**config.mk**
```make
export PLATFORM = asap7
export DESIGN_NAME = c16_snd
export DESIGN_NICKNAME = d
export VERILOG_FILES = /design/src/rtl/c16_snd.sv
export SDC_FILE = /design/constraint.sdc
export NUM_CORES = 1
export LEC_CHECK = 0
export BUFFER_PORTS_ARGS = -buffer_cell BUFx4_ASAP7_75t_R
export CAP_MARGIN = 5
export CORE_MARGIN = 1.5
export CORE_UTILIZATION = 54
export CORNER = BC
export DETAILED_ROUTE_END_ITERATION = 6
export GPL_TIMING_DRIVEN = 0
export PLACE_DENSITY = 0.85
export SLEW_MARGIN = 5
export SYNTH_ARGS = -nofsm -noshare
export SYNTH_HDL_FRONTEND = slang
export SYNTH_SLANG_ARGS = --single-unit
```
**constraint.sdc**
```tcl
# times in ps, capacitances in fF
create_clock -name clk -period 550 [get_ports clk]
set_input_delay 55 -clock clk [delete_from_list [all_inputs] [get_ports clk]]
set_output_delay 55 -clock clk [all_outputs]
set_load 10 [all_outputs]
```
**src/rtl/c16_snd.sv**
```systemverilog
// ---------------------------------------------------------------------------
// c16_snd : four-voice square-wave sound generator fed by the c16 core.
//
// The core programs each voice through a one-cycle register-write strobe.
// A free-running divider produces sample ticks. On every tick each enabled
// voice advances its half-period counter, and a five-step sequential mixer
// sums the voices into a signed 16-bit PCM sample.
//
// Ports
//   clk           in   system clock, all logic on posedge
//   resetn        in   asynchronous, active-low reset
//   snd_wen       in   one-cycle register write strobe
//   w_param[1:0]  in   0 period, 1 volume, 2 duration, 3 control
//   w_index[10:0] in   [1:0] voice; [10:2] must be zero or the write is dropped
//   w_val[15:0]   in   write data
//   sample[15:0]  out  signed mixed PCM sample
//   sample_valid  out  one-cycle pulse when sample updates
//   active[3:0]   out  per-voice enable bits (registered en)
//   dbg_state[2:0] out mixer FSM state, for observation only
//
// Handshakes: there is no ready/backpressure anywhere. A write is taken on
// every cycle snd_wen is high; sample_valid is a single-cycle pulse that the
// consumer must capture when it sees it.
//
// Configuration
//   C16_SND_NOISE_EN  when defined, voice 3 is a noise voice driven by a
//                     15-bit LFSR (x^15 + x^14 + 1, seed 15'h7FFF); when
//                     undefined voice 3 is an ordinary square voice.
// ---------------------------------------------------------------------------
module c16_snd #(
  parameter int unsigned CLK_DIV = 1134
) (
  input  logic        clk,
  input  logic        resetn,
  input  logic        snd_wen,
  input  logic [1:0]  w_param,
  input  logic [10:0] w_index,
  input  logic [15:0] w_val,
  output logic [15:0] sample,
  output logic        sample_valid,
  output logic [3:0]  active,
  output logic [2:0]  dbg_state
);

  localparam int NV = 4;
  localparam logic [15:0] DIV_LAST = 16'(CLK_DIV - 1);

  localparam logic [1:0] P_PERIOD = 2'd0;
  localparam logic [1:0] P_VOL    = 2'd1;
  localparam logic [1:0] P_DUR    = 2'd2;
  localparam logic [1:0] P_CTRL   = 2'd3;

  typedef enum logic [2:0] {
    ST_IDLE = 3'd0,
    ST_MIX0 = 3'd1,
    ST_MIX1 = 3'd2,
    ST_MIX2 = 3'd3,
    ST_MIX3 = 3'd4,
    ST_OUT  = 3'd5
  } state_t;

  // -------------------------------------------------------------------------
  // Sample-tick divider
  // -------------------------------------------------------------------------
  logic [15:0] div_q, div_d;
  logic        tick;

  assign tick = (div_q == DIV_LAST);

  always_comb begin
    div_d = tick ? 16'd0 : div_q + 16'd1;
  end

  // -------------------------------------------------------------------------
  // Voice registers
  // -------------------------------------------------------------------------
  logic [NV-1:0][15:0] period_q, period_d;
  logic [NV-1:0][7:0]  vol_q,    vol_d;
  logic [NV-1:0][15:0] dur_q,    dur_d;
  logic [NV-1:0][15:0] cnt_q,    cnt_d;
  logic [NV-1:0]       en_q,     en_d;
  logic [NV-1:0]       level_q,  level_d;
  logic [NV-1:0]       mask_q,   mask_d;

`ifdef C16_SND_NOISE_EN
  logic [14:0] lfsr_q, lfsr_d;
  logic [14:0] lfsr_step;

  // Fibonacci form: taps at bits 14 and 13 feed the new bit 0.
  assign lfsr_step = {lfsr_q[13:0], lfsr_q[14] ^ lfsr_q[13]};
`endif

  logic                wr_hit;
  logic [1:0]          wr_voice;
  logic [NV-1:0]       wr_sel;
  logic [NV-1:0][15:0] period_eff;

  assign wr_hit   = snd_wen && (w_index[10:2] == 9'd0);
  assign wr_voice = w_index[1:0];

  always_comb begin
    period_d = period_q;
    vol_d    = vol_q;
    dur_d    = dur_q;
    cnt_d    = cnt_q;
    en_d     = en_q;
    level_d  = level_q;
    mask_d   = mask_q;
`ifdef C16_SND_NOISE_EN
    lfsr_d   = lfsr_q;
`endif

    for (int i = 0; i < NV; i++) begin
      wr_sel[i] = wr_hit && (wr_voice == 2'(i));
      // A period written on the tick cycle is the one the compare uses.
      period_eff[i] = (wr_sel[i] && (w_param == P_PERIOD)) ? w_val : period_q[i];
    end

    if (tick) begin
      // mask captures en before any expiry so a voice with duration N is
      // heard for exactly N samples.
      mask_d = en_q;
      for (int i = 0; i < NV; i++) begin
        if (en_q[i] && (period_eff[i] != 16'd0)) begin
          // >= (not ==) so that shrinking period below cnt toggles at once.
          if (cnt_q[i] >= period_eff[i] - 16'd1) begin
            cnt_d[i] = 16'd0;
`ifdef C16_SND_NOISE_EN
            if (i == NV - 1) begin
              lfsr_d     = lfsr_step;
              level_d[i] = lfsr_step[0];
            end else begin
              level_d[i] = ~level_q[i];
            end
`else
            level_d[i] = ~level_q[i];
`endif
          end else begin
            cnt_d[i] = cnt_q[i] + 16'd1;
          end
        end
        // A duration write in the same cycle replaces the countdown.
        if (en_q[i] && (dur_q[i] != 16'd0) && !(wr_sel[i] && (w_param == P_DUR))) begin
          dur_d[i] = dur_q[i] - 16'd1;
          if (dur_q[i] == 16'd1) begin
            en_d[i] = 1'b0;
          end
        end
      end
    end

    // Writes are applied last so they win over the tick for their field.
    if (wr_hit) begin
      case (w_param)
        P_PERIOD: period_d[wr_voice] = w_val;
        P_VOL:    vol_d[wr_voice]    = w_val[7:0];
        P_DUR:    dur_d[wr_voice]    = w_val;
        P_CTRL: begin
          en_d[wr_voice] = w_val[0];
          if (w_val[1]) begin
            cnt_d[wr_voice]   = 16'd0;
            level_d[wr_voice] = 1'b1;
`ifdef C16_SND_NOISE_EN
            if (wr_voice == 2'(NV - 1)) begin
              lfsr_d = 15'h7FFF;
            end
`endif
          end
        end
        default: ;
      endcase
    end
  end

  // -------------------------------------------------------------------------
  // Mixer FSM
  // -------------------------------------------------------------------------
  state_t      state_q, state_d;
  logic [10:0] acc_q, acc_d;
  logic [15:0] sample_q, sample_d;
  logic        valid_q, valid_d;
  logic [1:0]  mix_sel;
  logic [10:0] vol_ext;
  logic [10:0] mix_term;

  always_comb begin
    case (state_q)
      ST_MIX1: mix_sel = 2'd1;
      ST_MIX2: mix_sel = 2'd2;
      ST_MIX3: mix_sel = 2'd3;
      default: mix_sel = 2'd0;
    endcase
    vol_ext = {3'b000, vol_q[mix_sel]};
    if (!mask_q[mix_sel]) begin
      mix_term = 11'd0;
    end else if (level_q[mix_sel]) begin
      mix_term = vol_ext;
    end else begin
      mix_term = -vol_ext;
    end
  end

  always_comb begin
    state_d  = state_q;
    acc_d    = acc_q;
    sample_d = sample_q;
    valid_d  = 1'b0;
    case (state_q)
      ST_IDLE: begin
        if (tick) begin
          state_d = ST_MIX0;
          acc_d   = 11'd0;
        end
      end
      ST_MIX0: begin
        acc_d   = acc_q + mix_term;
        state_d = ST_MIX1;
      end
      ST_MIX1: begin
        acc_d   = acc_q + mix_term;
        state_d = ST_MIX2;
      end
      ST_MIX2: begin
        acc_d   = acc_q + mix_term;
        state_d = ST_MIX3;
      end
      ST_MIX3: begin
        acc_d    = acc_q + mix_term;
        state_d  = ST_OUT;
        // Sign-extend-then-shift-by-5 of an 11-bit value is exactly the
        // 11 bits followed by five zeros.
        sample_d = {acc_d, 5'b00000};
        valid_d  = 1'b1;
      end
      ST_OUT: begin
        state_d = ST_IDLE;
      end
      default: begin
        state_d = ST_IDLE;
      end
    endcase
  end

  // -------------------------------------------------------------------------
  // State registers
  // -------------------------------------------------------------------------
  always_ff @(posedge clk or negedge resetn) begin
    if (!resetn) begin
      div_q    <= '0;
      period_q <= '0;
      vol_q    <= '0;
      dur_q    <= '0;
      cnt_q    <= '0;
      en_q     <= '0;
      level_q  <= '0;
      mask_q   <= '0;
      state_q  <= ST_IDLE;
      acc_q    <= '0;
      sample_q <= '0;
      valid_q  <= 1'b0;
    end else begin
      div_q    <= div_d;
      period_q <= period_d;
      vol_q    <= vol_d;
      dur_q    <= dur_d;
      cnt_q    <= cnt_d;
      en_q     <= en_d;
      level_q  <= level_d;
      mask_q   <= mask_d;
      state_q  <= state_d;
      acc_q    <= acc_d;
      sample_q <= sample_d;
      valid_q  <= valid_d;
    end
  end

`ifdef C16_SND_NOISE_EN
  always_ff @(posedge clk or negedge resetn) begin
    if (!resetn) begin
      lfsr_q <= 15'h7FFF;
    end else begin
      lfsr_q <= lfsr_d;
    end
  end
`endif

  assign sample       = sample_q;
  assign sample_valid = valid_q;
  assign active       = en_q;
  assign dbg_state    = state_q;

endmodule
```
==> impl_results.md, run 1 <==
- Clock Skews: 9.12 ps
- Antenna Violating Nets Remaining: 0
- Gp weighted congestion: 0.615
- TNS Setup: 0 ps
- Post-DP HPWL: 4620 um
- Lkg Pwr: 0.196 uW
- CTS Buf Count: 17
- M4 GRT Util: 2.44%
- Vias per cell: 8.27
- Status: finished clean
- CTS Root Cell: BUFx8
- Port bufs: 40
- RSZ-0062 raised after global routing: no
- Synth cell count leaders: DFFASRHQNx1, AND3x1, INVx1
- Die width: 26.0 um
- H-tree levels: 1
- Final hold violations: 0
- Period utilization: 91.2%
- Vias in the first global route: 18.8k
- Area grow syn2layout: 10.1%
- P per Cell Area: 3870 nW/um2
- Clock transition at path regs: 12 ps
- Most frequent cell after synthesis: DFFASRHQNx1
- Placeable Area: 521 um2
- Type of element launching the critical path: flop
- Nets@finish: 2432
- Row Count: 84
- CP startpoint: dbg_state[1]
- Avg WL per Cell: 2.42 um
- Max FO, Critical Path: 10
- Async SR Flop Fraction: 100%
- Post-layout instance area: 313 um2
- GR Util M3: 23.2%
- Diode count: 0
- Max-cap violations: 0
- 1st-pass router iterations: 4
- Peak supply drop: 2290 uV
- Data arrival time of the worst path: 554 ps
- Top_reg_cell synth: DFFASRHQNx1
- Postcts setup bufs: 0
- DR WL M4: 782 um
- CTS Sinks: 278
- Share of the synthesized area in the top cell type: 37.0%
- GRT Residual Overflow: 0
- Synth Instances: 2052
- Die height: 26.0 um
- Post-Syn Area: 285 um2
- Mapped Avg Cell Area: 0.139 um2
- CTS tree: built
- Placed Area: 307 um2
- Initial core utilization: 54.7%
- Final Setup Violations: 0
- Min cycle time layout: 502 ps
- # fillers: 2511
- Synth area leader: DFFASRHQNx1
- Crit Path Class: reg2reg
- Worst Hold Class: in2async
- WL final: 6230 um
- Post-layout util: 60.2%
- M3 WL post-DR: 3210 um
- Ys Warns: 1
- CTS Buffer Depth: 3
- WP data required: 602 ps
- Post-synth cell types: 49
- Largest net degree at the start of global routing: 99
- Worst-Margin Slew: 219 ps
- Top cells by area, synth: DFFASRHQNx1, XNOR2x2, AND3x1, OA21x2, AO21x1
- Setup slack after layout: 48.2 ps
- Achievable Freq: 1990 MHz
- Worst-Skew Late Latency: 70 ps
- Post-synthesis sequential area ratio: 37.0%
- DRT iter0 DRCs: 661
- Fraction of layout cells with a size suffix above 1: 31.3%
- Most Crowded Layer GR: M2
- GRT Overall Usage: 10.8%
- First-pass GRT wire length: 9700 um
- M2 GRT Util: 24.7%
- Pre-CTS setup slack: 31.4 ps
- Ports: 56
- Final Max Slew Viols: 0
- Worst slew margin: 31.6%
- Setup crit end kind: flop
- Die ar.: 674 um2
- Drt drc: 0
- Worst r2r src: dbg_state[1]
- R2R setup slack: 48 ps
- Via count: 21.3k
- Register bit total from synthesis: 278
- WL M2: 2040 um
## cells by family after synthesis
kind of cell / synth area share (%)
adder cells (fa/ha/maj): 0.584
XOR/XNOR: 9.47
AO/OA/AOI/OAI: 20.1
flip-flops: 37.0
AND/OR/NAND/NOR: 26.7
other: 0.0307
buffers and inverters: 6.02
## per-stage QoR
| stage | total power [uW] | instances | hold WS, ps |
|---|---|---|---|
| 2_1_floorplan | 613 | 2333 | 36.9 |
| 3_3_place_gp | 650 | 2541 | 37.7 |
| 3_5_place_dp | 649 | 2544 | 39.0 |
| 6_report | 1210 | 2575 | 2.55 |
| 5_1_grt | 1240 | 2575 | 0.858 |
| 4_1_cts | 1210 | 2575 | 0.452 |
## cells in the final DEF (no fill, tap or decap), types with 9 or more instances in the layout
cell         instances
AND2x2              94
AND3x1             174
AND4x1              39
AND5x1              35
AO21x1             132
AO221x1             18
AOI211x1            10
AOI21x1             27
BUFx16f             17
BUFx2              131
BUFx4               39
DFFASRHQNx1        278
INVx1              146
NAND2x1            126
NAND3x1             13
NOR2x1              48
OA211x2             23
OA21x2             129
OA22x2               9
OA31x2              19
OAI21x1             70
OAI22x1             13
OR2x2               61
OR3x1              127
OR4x1               58
OR5x1               25
TIEHIx1            278
XNOR2x2            124
XOR2x2              42
## sequential cells by signal, summed over array words and instances, names as in the netlist
signal / count
vol_q: 32
dbg_state: 3
div_q: 16
acc_q: 11
period_q: 64
mask_q: 4
level_q: 4
cnt_q: 64
active: 4
sample_valid: 1
dur_q: 64
sample: 11
## timing repair
item,in CTS,in global routing
hold endpoints to repair,48,0
hold buffers,2,0
gates resized for setup,0,0
## layer usage
layer  part of all wire, %  vias to the layer above
M1                       -                     7654
M2                      33                    11800
M3                      51                     1693
M4                      13                      161
M5                     3.0                        9
M6                   0.080                        4
M7                    0.11                        -
## final timing paths
path	end	cells past startpoint
setup reg to reg	sample[14]	19
min in group clk	dur_q[15]	2
max in group asynchronous	dur_q[39]	4
setup / recovery	sample[14]	19
hold / removal	cnt_q[26]	2
hold reg to reg	acc_q[10]	1
## final cells by class
cell class                 count  area (um2)  area share (%)
buffer                       137        10.4            3.33
clock buffer                  22        5.64            1.80
clock inverter                 7       0.612           0.195
inverter                     151        6.71            2.14
multi-input combinational   1484         162            51.7
sequential                   278         105            33.6
tap                          168        4.90            1.56
tie                          283        12.4            3.95
timing repair buffer          45        5.23            1.67
## report_power, final
group          internal [uW]  total, uW  switching (uW)
clock                    292        575             283
sequential               545        546            1.56
combinational           21.0       91.0            69.9
## worst max-delay path, cell delays in order, from the launching register on
cell and delay, ps:
DFFASRHQNx1 39, BUFx2 22, INVx1 26, BUFx2 32, OA21x2 22, AO21x1 17, NAND2x1 26, OR3x1 19
AND3x1 22, FAx1 19, FAx1 42, INVx1 12, OR4x1 24, AND4x1 16, AO222x2 30, AND2x2 21
NAND3x1 13, AND4x1 33, XOR2x2 30, OA21x2 15
(Power assumes the default switching activity.)
==> inputs of run 2 (changes only) <==
CORE_MARGIN = 2.5   (was 1.5)
CORE_UTILIZATION = 55   (was 54)
HOLD_SLACK_MARGIN = 12.0   (was not set)
PLACE_DENSITY = 0.86   (was 0.85)
==> run 2 against run 1 <==
Sequential power about the same. Fmax down 0.70%. Worst setup slack worse by 3.5 ps. Global-route usage down 1.2 points. Utilization up 1.6 points. Clock power up 4.0%. Register-to-register slack worse by 4 ps. Hold slack better by 14 ps. Final area up 0.17%. Clock skew down 1.6 ps. Combinational power about the same. Cell count about the same. Critical endpoint unchanged.
==> impl_results.md, run 2 (synthesis results as in run 1) <==
- Status: finished clean
- Final Max Slew Viols: 0
- Worst Hold Class: in2reg
- Hold WS: 17.0 ps
- CTS Sinks: 278
- Clock Skews: 7.49 ps
- Largest net degree at the start of global routing: 85
- Achievable Freq: 1980 MHz
- Avg WL per Cell: 2.47 um
- Worst hold stages: 2
- Lkg Pwr: 0.196 uW
- CTS Root Cell: BUFx8
- Setup slack after layout: 44.7 ps
- Post-DP HPWL: 4710 um
- Setup crit end kind: flop
- H-tree levels: 1
- Ports: 56
- Postcts setup bufs: 0
- FF/Latch Area: 105 um2
- Vias per cell: 8.22
- Port bufs: 40
- CTS Buf Count: 17
- Nets@finish: 2433
- Gp weighted congestion: 0.605
- Hold_buf cts: 3
- Most frequent cells in the layout: DFFASRHQNx1, TIEHIx1, AND3x1
- Diode count: 0
- Type of element launching the critical path: flop
- Pre-CTS setup slack: 33.2 ps
- Die width: 27.8 um
- CTS tree: built
- Area grow syn2layout: 10.3%
- CP Cell Sequence: BUFx2 -> INVx1 -> BUFx2 -> OA21x2 -> AO21x1 -> NAND2x1 -> OR3x1 -> AND3x1 -> FAx1 -> FAx1 -> INVx1 -> OR4x1 -> AND4x1 -> AO222x2 -> AND2x2 -> NAND3x1 -> AND4x1 -> XOR2x2 -> OA21x2
- WL final: 6350 um
- Fraction of layout cells with a size suffix above 1: 31.4%
- First-pass GRT wire length: 9830 um
- Antenna Violating Nets Remaining: 0
- Max-cap violations: 0
- Clock transition at path regs: 17 ps
- Final Setup Violations: 0
- Initial core utilization: 56.0%
- Die ar.: 770 um2
- Min cycle time layout: 505 ps
- Vias in the first global route: 18.8k
- Worst-Skew Late Latency: 68 ps
- Data arrival time of the worst path: 559 ps
- Max FO, Critical Path: 10
- Row Count: 83
- Top flop regs: cnt_q: 64 flops, dur_q: 64 flops, period_q: 64 flops
- Worst-Margin Slew: 251 ps
- Crit-path slowest cell: FAx1
- # fillers: 2397
- GRT Residual Overflow: 0
- CTS Buffer Depth: 3
- Placeable Area: 508 um2
- TNS Setup: 0 ps
- Period utilization: 91.9%
- Post-cts resize count: 0
- Multi-input gate area: 162 um2
- GRT Overall Usage: 9.60%
- Worst slew margin: 21.5%
- P per Cell Area: 3940 nW/um2
- Via count: 21.2k
- Crit Path Class: reg2reg
- RSZ-0062 raised after global routing: no
- Peak supply drop: 2630 uV
- R2R depth: 19
- Die height: 27.8 um
- Drt drc: 0
- 1st-pass router iterations: 4
- Final hold violations: 0
- WP data required: 603 ps
- DRT iter0 DRCs: 643
- Critical path's largest stage delay: 43 ps
-- run 2: cell count changes in the layout (fill, tap and decap cells not counted), sizes merged --
cell,change
CKINVDC,+1
-- run 2: path summary, 6_finish.rpt --
kind	start	end	slack [ps]
setup reg to reg	dbg_state[1]	sample[14]	45
min in group asynchronous	resetn	cnt_q[50]	22
max in group asynchronous	resetn	dur_q[9]	431
setup / recovery	dbg_state[1]	sample[14]	45
hold reg to reg	acc_q[10]	acc_q[10]	39
hold / removal	w_val[13]	dur_q[29]	17
-- run 2: area by class of cell --
cell class	instances	area share [%]
flip-flops and latches	278	33.6
repair buffers	46	1.69
clock inverters	8	0.316
clock buffers	21	1.84
tie cells	283	3.94
plain buffers	137	3.33
inverters	151	2.14
multi-input cells	1484	51.6
well taps	166	1.54
-- run 2: worst max-delay path, delay by kind of cell (launching register included) --
family          cells  cell delay [ps]
simple gates        8              178
buf+inv             4               92
compound gates      4               84
fa+ha+maj           2               63
flops               1               39
xor+xnor            1               29
-- run 2: metal layers --
| metal | part of all wire (%) | vias to the layer above | wire length (um) | global-route usage [%] |
|---|---|---|---|---|
| M1 | - | 7654 | - | - |
| M2 | 33 | 11700 | 2120 | 22.1 |
| M3 | 52 | 1636 | 3280 | 20.7 |
| M4 | 12 | 137 | 737 | 1.36 |
| M5 | 3.4 | 2 | 214 | 2.27 |
| M6 | 0.016 | 0 | 1 | 0 |
| M7 | 0 | - | 0 | 0 |
-- run 2: per-stage QoR --
step                std cells  cell area [um2]  utilization (%)  total power [uW]
detailed placement       2542              307             60.4               649
global route             2574              314             61.8              1260
finish                   2574              314             61.8              1240
CTS                      2574              314             61.8              1230
global placement         2539              306             60.2               650
floorplan                2333              297                -               613
-- run 2: where the power goes --
part	internal [uW]	leakage (uW)	switching [uW]	total [uW]
registers	545	0.0323	1.56	547
logic	21.0	0.157	70.0	91.1
clock network	307	0.00636	291	598
==> inputs of run 3 (changes only) <==
CTS_BUF_LIST = BUFx8_ASAP7_75t_R BUFx16f_ASAP7_75t_R   (was not set)
==> run 3 against run 2 <==
Sequential power hardly changed. Critical path depth stayed put. Register-to-register slack hardly changed. Clock skew is 0.22 ps lower. Hold slack better by 0.90 ps. Power is 2.9% lower. Fmax is 0.18% lower. Utilization is 0.11 points lower.
==> impl_results.md, run 3 (synthesis results as in run 1) <==
- CTS Buffer Depth: 3
- Peak supply drop: 2520 uV
- H-tree levels: 1
- Largest net degree at the start of global routing: 85
- Non-filler cells, final: 2574
- Fraction of layout cells with a size suffix above 1: 31.3%
- Ports: 56
- Crit Path Class: reg2reg
- Initial core utilization: 56.0%
- First-pass GRT wire length: 9820 um
- Setup slack after layout: 43.7 ps
- Postcts setup bufs: 0
- CTS tree: built
- Die ar.: 770 um2
- Worst-Margin Slew: 267 ps
- Min cycle time layout: 506 ps
- Worst Hold Class: in2reg
- Vias in the first global route: 18.8k
- Clock transition at path regs: 15 ps
- Gp weighted congestion: 0.605
- Cell count after placement: 2542
- Setup crit end kind: flop
- GRT Residual Overflow: 0
- Status: finished clean
- CTS Buf Count: 17
- Drt drc: 0
- Data arrival time of the worst path: 559 ps
- P per Cell Area: 3830 nW/um2
- Avg WL per Cell: 2.47 um
- DRT iter0 DRCs: 529
- Placeable Area: 508 um2
- Final Setup Violations: 0
- Antenna Violating Nets Remaining: 0
- Period utilization: 92.0%
- Post-DP HPWL: 4710 um
- Row Count: 83
- WP data required: 602 ps
- Worst slew margin: 16.6%
- Most frequent cells in the layout: DFFASRHQNx1, TIEHIx1, AND3x1
- Via count: 21.3k
- Achievable Freq: 1980 MHz
- Max FO, Critical Path: 10
- M3 WL post-DR: 3270 um
- CTS Root Cell: BUFx8
- Die height: 27.8 um
- DR WL M4: 758 um
- Nets@finish: 2433
- WL final: 6350 um
- RSZ-0062 raised after global routing: no
- Max-cap violations: 0
- Hold WS: 17.9 ps
- WL M2: 2100 um
- PnR Total Power: 1200 uW
- Hold_buf cts: 3
- Post-cts resize count: 0
- Vias per cell: 8.26
- GRT Overall Usage: 9.59%
- Final Max Slew Viols: 0
- Die width: 27.8 um
- 1st-pass router iterations: 6
- Lkg Pwr: 0.195 uW
- Port bufs: 40
- Diode count: 0
- Area grow syn2layout: 10.1%
- Worst-Skew Late Latency: 68 ps
- Type of element launching the critical path: flop
- CTS Sinks: 278
- TNS Setup: 0 ps
- Final hold violations: 0
- Top flop regs: cnt_q: 64 flops, dur_q: 64 flops, period_q: 64 flops
- Pre-CTS setup slack: 33.2 ps
- Clock Skews: 7.26 ps
-- run 3: final timing paths --
path | cells after the start | to | start | slack [ps]
min reg2reg | 1 | acc_q[10] | acc_q[10] | 39
min in group asynchronous | 4 | cnt_q[50] | resetn | 21
min | 2 | dur_q[44] | w_val[12] | 18
max reg2reg | 19 | sample[14] | dbg_state[1] | 44
max | 19 | sample[14] | dbg_state[1] | 44
max in group asynchronous | 5 | dur_q[14] | resetn | 413
-- run 3: layout make-up --
cell class              instances  area [um2]
flip-flops and latches        278         105
tie cells                     283        12.4
well taps                     166        4.84
repair buffers                 46        5.31
inverters                     151        6.71
clock buffers                  17        5.02
clock inverters                12        1.21
multi-input cells            1484         162
fillers                      2404         195
plain buffers                 137        10.4
-- run 3: worst max-delay path, stage by stage, from the launching register on --
cell and delay [ps]:
DFFASRHQNx1 39, BUFx2 22, INVx1 27, BUFx2 32
OA21x2 22, AO21x1 17, NAND2x1 27, OR3x1 19
AND3x1 22, FAx1 20, FAx1 44, INVx1 11
OR4x1 25, AND4x1 17, AO222x2 30, AND2x2 22
NAND3x1 13, AND4x1 33, XOR2x2 29, OA21x2 15
-- run 3: metrics by stage --
| step | utilization, % | cell area, um2 |
|---|---|---|
| global route | 61.7 | 313 |
| finish | 61.7 | 313 |
| global placement | 60.2 | 306 |
| detailed placement | 60.4 | 307 |
| floorplan | - | 297 |
| CTS | 61.7 | 313 |
-- run 3: per-layer routing --
metal  share of wire, %  GRT usage (%)
M6                    0              0
M3                   52           20.7
M2                   33           22.1
M7                0.063              0
M4                   12           1.36
M5                  3.3           2.27
-- run 3: power breakdown --
group          internal (uW)  total, uW  switching [uW]
Clock                    270        561             291
Sequential               545        547            1.57
Combinational           21.0       91.1            69.9
